**src/rtl/ode_ram_arbiter.sv**
```systemverilog
// Grants one of three requesters the RAM bank and steers its beats onto the bank bus. Reads return one cycle later.
// Option ODE_ARB_BURST_LOCK_EN holds a grant for a whole burst; without it every accepted beat re-arbitrates.
module ode_ram_arbiter #(
    parameter int AW        = 16,
    parameter int DW        = 64,
    parameter int MAX_BURST = 16
) (
    input  logic              clk,
    input  logic              rst,
    input  logic [2:0]        req,
    input  logic [2:0]        wr,
    input  logic [2:0]        last,
    input  logic [3*AW-1:0]   addr,
    input  logic [3*DW-1:0]   wdata,
    output logic [2:0]        gnt,
    output logic [2:0]        rvalid,
    output logic [DW-1:0]     rdata,
    output logic [1:0]        ram_wr_rd,
    output logic [AW-1:0]     ram_addr,
    output logic [DW-1:0]     ram_wdata,
    input  logic [DW-1:0]     ram_rdata,
    output logic              busy,
    output logic [1:0]        owner
);

    // The state value doubles as the owner index, so IDLE is encoded as 3.
    typedef enum logic [1:0] {
        S_P0   = 2'd0,
        S_P1   = 2'd1,
        S_P2   = 2'd2,
        S_IDLE = 2'd3
    } state_t;

    localparam logic [7:0] BURST_LAST = 8'(MAX_BURST - 1);

    state_t          state;
    state_t          state_nxt;
    state_t          pick;
    logic [1:0]      rr;
    logic [1:0]      rr_alt;
    logic            own_req;
    logic            own_wr;
    logic            own_last;
    logic [AW-1:0]   own_addr;
    logic [DW-1:0]   own_wdata;
    logic            accept;
    logic            grant_end;
    logic            arb_now;
    logic [AW-1:0]   addr_hold;
    logic [DW-1:0]   wdata_hold;
    logic [2:0]      rvalid_q;

    always_comb begin
        own_req   = 1'b0;
        own_wr    = 1'b0;
        own_last  = 1'b0;
        own_addr  = '0;
        own_wdata = '0;
        if (state != S_IDLE) begin
            own_req   = req[state];
            own_wr    = wr[state];
            own_last  = last[state];
            own_addr  = addr[int'(state)*AW +: AW];
            own_wdata = wdata[int'(state)*DW +: DW];
        end
    end

    assign accept = own_req;

`ifdef ODE_ARB_BURST_LOCK_EN
    logic [7:0] beat_cnt;

    assign grant_end = (state != S_IDLE) &&
                       (!own_req || own_last || (beat_cnt == BURST_LAST));

    always_ff @(posedge clk) begin
        if (rst)
            beat_cnt <= '0;
        else if (grant_end)
            beat_cnt <= '0;
        else if (accept)
            beat_cnt <= beat_cnt + 8'd1;
    end
`else
    logic unused_cfg;

    // A held grant either takes a beat or is withdrawn, so it always ends here.
    assign grant_end  = (state != S_IDLE);
    assign unused_cfg = ^{own_last, BURST_LAST};
`endif

    assign arb_now = (state == S_IDLE) || grant_end;
    assign rr_alt  = 2'd3 - rr;

    // Port 0 first, then the round-robin preferred port, then the other one.
    always_comb begin
        pick = S_IDLE;
        if (req[0])
            pick = S_P0;
        else if (req[rr])
            pick = state_t'(rr);
        else if (req[rr_alt])
            pick = state_t'(rr_alt);
    end

    always_ff @(posedge clk) begin
        if (rst)
            state <= S_IDLE;
        else
            state <= state_nxt;
    end

    always_comb begin
        state_nxt = state;
        if (arb_now)
            state_nxt = pick;
    end

    always_comb begin
        gnt       = 3'b000;
        ram_wr_rd = 2'b00;
        ram_addr  = addr_hold;
        ram_wdata = wdata_hold;
        busy      = (state != S_IDLE);
        owner     = state;
        if (state != S_IDLE)
            gnt[state] = 1'b1;
        if (accept) begin
            ram_wr_rd = {own_wr, ~own_wr};
            ram_addr  = own_addr;
            ram_wdata = own_wdata;
        end
    end

    always_ff @(posedge clk) begin
        if (rst)
            rr <= 2'd1;
        else if (arb_now && (pick == S_P1))
            rr <= 2'd2;
        else if (arb_now && (pick == S_P2))
            rr <= 2'd1;
    end

    always_ff @(posedge clk) begin
        if (rst) begin
            addr_hold  <= '0;
            wdata_hold <= '0;
            rvalid_q   <= 3'b000;
        end else begin
            if (accept) begin
                addr_hold  <= own_addr;
                wdata_hold <= own_wdata;
            end
            rvalid_q <= (accept && !own_wr) ? gnt : 3'b000;
        end
    end

    assign rvalid = rvalid_q;
    assign rdata  = ram_rdata;

endmodule
```
**config.mk**
```make
export PLATFORM = asap7
export DESIGN_NAME = ode_ram_arbiter
export DESIGN_NICKNAME = d
export VERILOG_FILES = /design/src/rtl/ode_ram_arbiter.sv
export SDC_FILE = /design/constraint.sdc
export NUM_CORES = 1
export LEC_CHECK = 0
export ABC_AREA = 1
export BUFFER_PORTS_ARGS = -buffer_cell BUFx2_ASAP7_75t_R
export CORE_MARGIN = 1.2
export CORE_UTILIZATION = 35
export CORNER = BC
export DETAILED_ROUTE_END_ITERATION = 10
export GPL_ROUTABILITY_DRIVEN = 0
export HOLD_SLACK_MARGIN = 15.0
export PLACE_DENSITY = 0.66
export SETUP_SLACK_MARGIN = 30.0
export SYNTH_ARGS = -nofsm -noshare
export SYNTH_HDL_FRONTEND = slang
export SYNTH_SLANG_ARGS = --single-unit
```
**constraint.sdc**
```tcl
# times in ps, capacitances in fF
create_clock -name clk -period 495 [get_ports clk]
set_input_delay 24.75 -clock clk [delete_from_list [all_inputs] [get_ports clk]]
set_output_delay 24.75 -clock clk [all_outputs]
set_load 1 [all_outputs]
```
==> results.md, run 1 <==
* Wire length on M4 at 288 um
* Power consumption at 0.924 mW
* Crit. path cell count at 8
* CTS Sinks at 87
* Slew HR at 42.2%
* Cell Area, Synth at 91.8 um^2
* Ratio of final minimum period to clock period at 84.5%
* Cell Rows at 59
* Reg area at 25.4 um^2
* Max-cap violations at 0
* R2r setup slk at 143 ps
* Min-delay worst type: input pin to flop
* Kind of end point of the critical path: output pin
* Seq/Total Area, Yosys at 27.6%
* Synth area leaders: DFFHQNx1, AO22x1, AOI21x1
* Vias at 8770
* Later-pin clock latency in the skew report at 48 ps
* Count of buffers from port buffering at 338
* GR Util All Layers at 9.30%
* Initial Utilization at 35.7%
* Remaining global-route overflow at 0
* Die Y at 18.6 um
* Maximum VDD drop at 2.36 mV
* Synth-to-layout area growth at 38.5%
* Worst path slowest cell: NOR2x2
* I/O pins at 470
* Post-route ant nets at 0
* Worst setup SP type: flop
* Netlist cell types at 22
* Footprint of the multi-input gates at 55.1 um^2
* Ant diodes at 0
* Post-CTS Hold Buffers at 206
* Leak at 80.2 nW
* Synth top area share at 27.6%
* Yosys reg bits at 87
* M2 WL at 977 um
* Largest net degree at the start of global routing at 83
* Worst R2R Path Depth at 8
* Critical path data required time at 470 ps
* Core area at 257 um^2
* First-pass GRT wire length at 4190 um
* Worst-Margin Slew at 185 ps
* RSZ-0062 raised after global routing: no
* Setup TNS at 0 ps
* NumNets Final at 1510
* Finished Layout Cells at 1316
* # resized after CTS at 0
* Iter 0 DRT Violations at 68
* CTS clk-pin slew, worst paths at 19 ps
* CP max FO at 52
* Post-CTS Setup Repair Bufs at 0
* HPWL after DPL at 1930 um
* Crit path time final at 418 ps
* Final core occ at 49.4%
* Final Hold Vio Count at 0
* Worst Path Arrival at 393 ps
* Slew Viols, Final at 0
* Outcome: finished clean
* Critical path's top delay family: simple AND/OR/NAND/NOR gates
* Fillers at 1378
* Cts bufs inserted at 9
* Syn Inst Count at 754
* Die W at 18.6 um
* Pwr/cell area at 7270 mW/mm^2
* Fmax at 2.39 GHz
* Cells after DPL at 1096
* Clk root buf: BUFx4
* Syn_nets at 1069
* DRC viols at 0
* Vias per cell at 6.66
* Count of warnings emitted by yosys at 1
* TritonCTS clock tree: done
* Hold depth at 2
* Pre-antenna DRT Iters at 4
* Share of post-route cells with drive strength above 1 at 55.2%
* Setup ws final at 76.9 ps
* Final setup fails at 0
* Clock Path Buffers at 2
* Critical-path cell list: BUFx3, NOR2x2, AOI22x1, NAND2x2, BUFx6f, OR2x2, NAND2x1, BUFx2
* Critical path class: flop to output pin
* Avg Inst Size Synth at 0.122 um^2
* Vias in the first global route at 8864
* Synth area leader: DFFHQNx1
* Drt wl/cell at 2.07 um
* M3 Routed Length at 1190 um
* Place WS at 133 ps
* # H-tree levels at 3
* Final setup skew at 2.96 ps
* Final WL at 2730 um
* Crit path buf inv count at 3
* Die Area at 346 um^2
* Slowest cell delay on critical path at 63 ps
[cells in the final DEF (no fill, tap or decap), drive strengths merged]
cell type / n
OAI21: 87
BUF: 568
AND3: 82
AND4: 3
INV: 18
AOI22: 1
AOI21: 88
NOR2: 7
OR2: 80
AOI211: 2
AO22: 80
NAND2: 91
DFFHQN: 87
AND2: 3
NAND3: 1
[layout make-up]
class	instances	share of cell area, %
inverters	14	0.516
flip-flops and latches	87	20.0
well taps	118	2.71
multi-input cells	525	43.4
repair buffers	558	32.4
clock inverters	4	0.229
clock buffers	10	0.780
[final timing paths]
check                               to                      start
max                      ram_wdata[62]        owner[0]$_SDFF_PP1_
min           wdata_hold[5]$_SDFF_PP0_                        rst
max reg2reg  wdata_hold[41]$_SDFF_PP0_        owner[0]$_SDFF_PP1_
min reg2reg  wdata_hold[31]$_SDFF_PP0_  wdata_hold[31]$_SDFF_PP0_
[power breakdown]
group	leakage [nW]	switching [mW]	internal (mW)
Combinational	65.0	0.245	0.221
Clock	0.924	0.0918	0.0505
Sequential	14.2	0.00900	0.307
Total	80.2	0.346	0.578
[flip-flops by register name, summed over array words and instances (netlist names)]
name,flops
addr_hold,16
rvalid,3
wdata_hold,64
owner,2
rr,2
[synth_stat cells (all sizes together)]
library cell	number
AOI22	1
AOI211	2
AO22	80
NAND3	1
INV	14
AND4	3
BUF	128
OR2	80
AOI21	88
DFFHQN	87
AND3	82
OAI21	87
NOR2	7
NAND2	91
AND2	3
[per-stage QoR]
step           hold slack [ps]  area, um^2
2_1_floorplan             43.0        91.8
4_1_cts                   15.0         127
6_report                  14.2         127
5_1_grt                   15.2         127
3_3_place_gp              45.3         111
3_5_place_dp              45.6         111
[layer usage]
metal  track usage [%]  vias to the layer above
M7                   0                        -
M6               0.610                        6
M5                4.94                       30
M4                3.42                      314
M3                17.5                      549
M2                19.5                     4438
M1                   -                     3433
[worst register-to-register path, delay by kind of cell (launching register included)]
kind	cells	stage delay [ps]
AOI/OAI and AO/OA	2	50
buffers and inverters	3	98
DFF	1	41
and+or+nand+nor	3	157
[cells by family after synthesis]
family                 count (synthesis)  share of synthesized area (%)
buffers and inverters                142                           12.4
DFF                                   87                           27.6
and+or+nand+nor                      267                           25.7
AOI/OAI and AO/OA                    258                           34.2
(Power assumes the default switching activity.)
==> run 2, diff against run 1 <==
- PLACE_DENSITY: 0.66 -> 0.68
- clock period: 495 -> 347 ps (I/O delays scaled with it)
==> results.md, run 2 (synthesized netlist as in run 1, its figures left out) <==
* Final setup fails at 0 (unchanged)
* WHS Endpoint: owner[1]$_SDFF_PP1_ (was wdata_hold[5]$_SDFF_PP0_)
* Ratio of final minimum period to clock period at 87.0%
* Final WL at 2870 um (was 2730 um)
* CP max FO at 24 (was 52)
* Min-delay worst type: input pin to flop (unchanged)
* Most frequent cells in the layout: BUFx2, NAND2x1, AOI21x1, OAI21x1, DFFHQNx1 (unchanged)
* HPWL after DPL at 2000 um (was 1930 um)
* Remaining global-route overflow at 0 (unchanged)
* Die Area at 346 um^2 (unchanged)
* Place WS at 73.5 ps (was 133 ps)
* Clock network power share at 24.1% (was 15.4%)
* Critical-path cell list: BUFx4f, NOR2x2, AOI22x1, NAND2x2, BUFx3, BUFx6f, OR2x2, NAND2x1, BUFx2 (was BUFx3, NOR2x2, AOI22x1, NAND2x2, BUFx6f, OR2x2, NAND2x1, BUFx2)
* Clk root buf: BUFx4 (unchanged)
* Ant diodes at 0 (unchanged)
* Worst reg2reg endpoint: wdata_hold[18]$_SDFF_PP0_ (was wdata_hold[41]$_SDFF_PP0_)
* Sequential share of power at 29.3% (was 34.2%)
* Critical path's top delay family: buffers and inverters (was simple AND/OR/NAND/NOR gates)
* Later-pin clock latency in the skew report at 49 ps (was 48 ps)
* Setup TNS at 0 ps (unchanged)
* Crit path time final at 302 ps
* Slew Viols, Final at 0 (unchanged)
* Worst Path Arrival at 285 ps (was 393 ps)
* GR Util All Layers at 9.50% (was 9.30%)
* Vias per cell at 6.39 (was 6.66)
* Hold depth at 6 (was 2)
* Clock Path Buffers at 2 (unchanged)
* Drt wl/cell at 1.97 um (was 2.07 um)
* R2r setup slk at 97 ps (was 143 ps)
* Setup ws final at 45.0 ps (was 76.9 ps)
* Most common cell after layout, fill and taps aside: BUFx2 (unchanged)
* Max FFs per register at 64 (unchanged)
* Pwr/cell area at 11100 mW/mm^2 (was 7270 mW/mm^2)
* Iter 0 DRT Violations at 113 (was 68)
* Sw Share at 33.6% (was 37.4%)
* Reg-to-Reg Start: owner[0]$_SDFF_PP1_ (unchanged)
* Cts bufs inserted at 9 (unchanged)
* Post-route ant nets at 0 (unchanged)
* Fmax at 3.31 GHz
* Switching pwr at 0.518 mW (was 0.346 mW)
* RSZ-0062 raised after global routing: no (unchanged)
* Vias at 9294 (was 8770)
* Count of buffers from port buffering at 338 (unchanged)
* Leak at 89.9 nW (was 80.2 nW)
* Worst R2R Path Depth at 10 (was 8)
* Cell Rows at 59 (unchanged)
* Slowest cell delay on critical path at 52 ps (was 63 ps)
* # H-tree levels at 3 (unchanged)
* Hold Crit Start: req[1] (was rst)
* Die Y at 18.6 um (unchanged)
* NumNets Final at 1647 (was 1510)
* CTS Sinks at 87 (unchanged)
* Kind of end point of the critical path: output pin (unchanged)
* Vias in the first global route at 8888 (was 8864)
* Crit path buf inv count at 4 (was 3)
* Outcome: finished clean (unchanged)
* Worst path slowest cell: DFFHQNx2 (was NOR2x2)
* Worst-Margin Slew at 129 ps (was 185 ps)
* Cells after DPL at 1102 (was 1096)
* Die W at 18.6 um (unchanged)
* Pre-antenna DRT Iters at 4 (unchanged)
* Power consumption at 1.54 mW (was 0.924 mW)
* Initial Utilization at 35.7% (unchanged)
* Internal power at 1.02 mW (was 0.578 mW)
* Finished Layout Cells at 1455 (was 1316)
* I/O pins at 470 (unchanged)
* Slew HR at 59.8% (was 42.2%)
* Maximum VDD drop at 4.67 mV (was 2.36 mV)
* Synth-to-layout area growth at 51.5% (was 38.5%)
* Final Hold Vio Count at 0 (unchanged)
* Share of post-route cells with drive strength above 1 at 59.8% (was 55.2%)
* Critical path class: flop to output pin (unchanged)
* Largest net degree at the start of global routing at 83 (unchanged)
* Part of the power in combinational logic at 46.5% (was 50.4%)
* Final setup skew at 2.99 ps (was 2.96 ps)
* TritonCTS clock tree: done (unchanged)
* Critical path data required time at 330 ps (was 470 ps)
* CTS clk-pin slew, worst paths at 21 ps (was 19 ps)
* DRC viols at 0 (unchanged)
* Worst setup SP type: flop (unchanged)
* First-pass GRT wire length at 4260 um (was 4190 um)
* Max-cap violations at 0 (unchanged)
* Core area at 257 um^2 (unchanged)
* Top reg by flops: wdata_hold (unchanged)
==> run 2: cell count changes in the layout (fill, tap and decap cells not counted), sizes merged <==
cell / delta
BUF: +142
INV: -4
NAND2: +1
==> run 2: worst reg2reg max path: cells and delay by family, from the launching register on <==
| kind | cells | stage delay, ps |
|---|---|---|
| AOI/OAI and AO/OA | 3 | 49 |
| buffers and inverters | 5 | 111 |
| DFF | 1 | 53 |
| and+or+nand+nor | 2 | 30 |
==> run 2: final cells by class <==
class	count	area, um^2
fill	1313	118
clock buffer	16	2.97
inverter	14	0.656
sequential	87	25.4
multi-input combinational	526	55.1
timing repair buffer	694	51.4
tap	118	3.44
==> run 2: worst max path at each step <==
| stage | start | end | slack [ps] | depth (start not counted) |
|---|---|---|---|---|
| 6_report | owner[0]$_SDFF_PP1_ | ram_wdata[27] | 45 | 9 |
| 5_1_grt | owner[0]$_SDFF_PP1_ | ram_wdata[27] | 35 | 9 |
| 4_1_cts | owner[0]$_SDFF_PP1_ | ram_addr[3] | 32 | 8 |
| 3_5_place_dp | owner[0]$_SDFF_PP1_ | ram_addr[3] | 74 | 8 |
| 3_3_place_gp | owner[0]$_SDFF_PP1_ | ram_addr[3] | 75 | 8 |
| 2_1_floorplan | owner[1]$_SDFF_PP1_ | ram_addr[0] | 161 | 8 |
==> run 2: stage by stage <==
| stage | utilization [%] | hold slack (ps) | area, um^2 |
|---|---|---|---|
| after floorplan | - | 35.6 | 91.8 |
| after global placement | 43.2 | 34.7 | 111 |
| after detailed placement | 43.2 | 34.7 | 111 |
| after CTS | 50.9 | -4.00 | 131 |
| after global routing | 54.0 | 16.1 | 139 |
| final | 54.0 | 17.9 | 139 |
==> run 2: power by group through the flow <==
| stage | combinational (mW) | clock [mW] | sequential, mW |
|---|---|---|---|
| finish | 0.717 | 0.372 | 0.452 |
| global route | 0.753 | 0.387 | 0.454 |
| CTS | 0.673 | 0.377 | 0.452 |
| detailed placement | 0.592 | 0 | 0.468 |
| global placement | 0.591 | 0 | 0.467 |
| floorplan | 0.470 | 0 | 0.463 |
==> run 2: what timing repair did <==
item	in CTS	in global routing
gates cloned	1	0
hold buffers	227	105
setup buffers	0	4
endpoints found under the setup margin	47	64
hold endpoints to repair	87	31
resized for setup	2	1
pin swaps	1	2
==> run 2: metal layers <==
layer / vias up / GRT usage, % / routed length, um / part of all wire [%]
M7: - / 0 / 0 / 0
M5: 38 / 4.36 / 241 / 8.4
M2: 4659 / 19.2 / 956 / 33
M3: 588 / 18.2 / 1300 / 45
M4: 295 / 4.24 / 335 / 12
M6: 4 / 1.13 / 32 / 1.1
M1: 3710 / - / - / -
==> run 3, diff against run 2 <==
- CTS_BUF_LIST: unset -> BUFx8_ASAP7_75t_R BUFx16f_ASAP7_75t_R
==> results.md, run 3 (synthesized netlist as in run 1, its figures left out) <==
* Outcome: finished clean (unchanged)
* Min-delay worst type: input pin to flop (unchanged)
* Max FFs per register at 64 (unchanged)
* Setup crit start: owner[0]$_SDFF_PP1_ (unchanged)
* Die Area at 346 um^2 (unchanged)
* Worst reg2reg endpoint: wdata_hold[18]$_SDFF_PP0_ (unchanged)
* First-pass GRT wire length at 4140 um (was 4260 um)
* Vias at 8687 (was 9294)
* Count of buffers from port buffering at 338 (unchanged)
* Die W at 18.6 um (unchanged)
* Die Y at 18.6 um (unchanged)
* Post-route ant nets at 0 (unchanged)
* CTS clk-pin slew, worst paths at 16 ps (was 21 ps)
* Kind of end point of the critical path: output pin (unchanged)
* Setup ws final at 46.4 ps (was 45.0 ps)
* Worst-Margin Slew at 133 ps (was 129 ps)
* CTS Sinks at 87 (unchanged)
* Core area at 257 um^2 (unchanged)
* Wire length on M4 at 311 um (was 335 um)
* DRC viols at 0 (unchanged)
* Cell Rows at 59 (unchanged)
* Reg-to-Reg Start: owner[0]$_SDFF_PP1_ (unchanged)
* Power consumption at 1.51 mW (was 1.54 mW)
* Worst setup SP type: flop (unchanged)
* Critical path class: flop to output pin (unchanged)
* Share of post-route cells with drive strength above 1 at 54.4% (was 59.8%)
* RSZ-0062 raised after global routing: no (unchanged)
* Ant diodes at 0 (unchanged)
* Pwr/cell area at 11800 mW/mm^2 (was 11100 mW/mm^2)
* Internal power at 1.00 mW (was 1.02 mW)
* Leak at 81.7 nW (was 89.9 nW)
* Worst R2R Path Depth at 9 (was 10)
* M3 Routed Length at 1210 um (was 1300 um)
* Remaining global-route overflow at 0 (unchanged)
* NumNets Final at 1494 (was 1647)
* Most frequent cells in the layout: BUFx2, NAND2x1, AOI21x1, OAI21x1, DFFHQNx1 (unchanged)
* Initial Utilization at 35.7% (unchanged)
* Worst Path Arrival at 283 ps (was 285 ps)
* HPWL after DPL at 2000 um (unchanged)
* Pre-antenna DRT Iters at 4 (unchanged)
* GR Util All Layers at 9.21% (was 9.50%)
* Final WL at 2730 um (was 2870 um)
* Drt wl/cell at 2.10 um (was 1.97 um)
* Maximum VDD drop at 4.01 mV (was 4.67 mV)
* R2r setup slk at 102 ps (was 97 ps)
* Largest net degree at the start of global routing at 83 (unchanged)
* Critical path data required time at 330 ps (about the same)
* Final setup skew at 3.16 ps (was 2.99 ps)
* Setup TNS at 0 ps (unchanged)
* Slew HR at 58.3% (was 59.8%)
* Clk root buf: BUFx8 (was BUFx4)
* Synth-to-layout area growth at 39.5% (was 51.5%)
* Fmax at 3.33 GHz (was 3.31 GHz)
* Iter 0 DRT Violations at 155 (was 113)
* I/O pins at 470 (unchanged)
* Clock network power share at 25.9% (was 24.1%)
* Switching pwr at 0.507 mW (was 0.518 mW)
* Top reg by flops: wdata_hold (unchanged)
* # H-tree levels at 3 (unchanged)
* Part of the power in combinational logic at 43.9% (was 46.5%)
* Crit path time final at 301 ps (was 302 ps)
* Later-pin clock latency in the skew report at 42 ps (was 49 ps)
* CP max FO at 24 (unchanged)
* Final Hold Vio Count at 0 (unchanged)
* Slew Viols, Final at 0 (unchanged)
* Sw Share at 33.6% (about the same)
* Clock Path Buffers at 2 (unchanged)
* TritonCTS clock tree: done (unchanged)
* Place WS at 73.5 ps (unchanged)
* Max-cap violations at 0 (unchanged)
* Setup crit end: ram_wdata[27] (unchanged)
* M2 WL at 933 um (was 956 um)
* Sequential share of power at 30.2% (was 29.3%)
* Vias per cell at 6.67 (was 6.39)
* Ratio of final minimum period to clock period at 86.6% (was 87.0%)
* Cts bufs inserted at 9 (unchanged)
* Vias in the first global route at 8671 (was 8888)
* Final setup fails at 0 (unchanged)
* Most common cell after layout, fill and taps aside: BUFx2 (unchanged)
==> run 3: cell count changes in the layout (fill, tap and decap cells not counted) <==
cell,change
BUFx3,-1
DFFHQNx2,-1
BUFx6f,-1
BUFx24,-4
DFFHQNx1,+1
INVx1,+1
BUFx4,-9
BUFx8,+11
BUFx2,-152
BUFx16f,+4
BUFx4f,-2
==> run 3: metal layers <==
metal / part of all wire [%] / track usage, % / vias up
M1: - / - / 3404
M2: 34 / 18.8 / 4375
M3: 44 / 17.6 / 560
M4: 11 / 3.74 / 306
M5: 9.0 / 4.51 / 38
M6: 1.2 / 1.13 / 4
M7: 0 / 0 / -
==> run 3: critical path: stages, from the launching register on <==
cell and delay (ps):
DFFHQNx1 52, BUFx4f 31, NOR2x2 15, AOI22x1 25, NAND2x2 10, BUFx3 20, BUFx6f 24, OR2x2 25
NAND2x1 8, BUFx2 15
==> run 3: timing repair <==
action | 4_1_cts | 5_1_grt
pin swaps | 0 | 1
cloned | 0 | 1
hold buffers | 179 | 2
endpoints found under the setup margin | 8 | 71
gates resized for setup | 1 | 1
endpoints found under the hold margin | 85 | 2
setup buffers | 0 | 2
==> run 3: power groups by stage <==
stage	Clock [mW]	Sequential [mW]	Combinational [mW]
2_1_floorplan	0	0.463	0.470
3_3_place_gp	0	0.467	0.591
5_1_grt	0.407	0.456	0.695
4_1_cts	0.397	0.455	0.658
3_5_place_dp	0	0.468	0.592
6_report	0.391	0.455	0.661
==> run 3: metrics by stage <==
step                      instances  hold slack (ps)  instance area (um^2)  utilization, %
after floorplan                 754             35.6                  91.8               -
after global placement         1102             34.7                   111            43.2
after detailed placement       1102             34.7                   111            43.2
after CTS                      1297             15.2                   128            49.6
after global routing           1302             15.1                   128            49.8
final                          1302             15.6                   128            49.8
==> run 3: area by class of cell <==
class                      instances  area [um^2]
multi-input combinational        526         55.1
clock buffer                      15         3.21
fill                            1354          129
timing repair buffer             541         40.1
tap                              118         3.44
inverter                          14        0.656
sequential                        87         25.4
clock inverter                     1       0.0437
==> run 3: worst min path at each step <==
stage,startpoint,end,slack (ps),depth (start not counted)
final,addr[42],addr_hold[10]$_SDFF_PP0_,16,5
after global routing,wr[2],rvalid[1]$_SDFF_PP0_,15,4
after detailed placement,ram_rdata[0],rdata[0],35,0
after global placement,ram_rdata[0],rdata[0],35,0
after CTS,wdata[191],wdata_hold[63]$_SDFF_PP0_,15,5
after floorplan,rst,rr[0]$_SDFFE_PP1P_,36,3
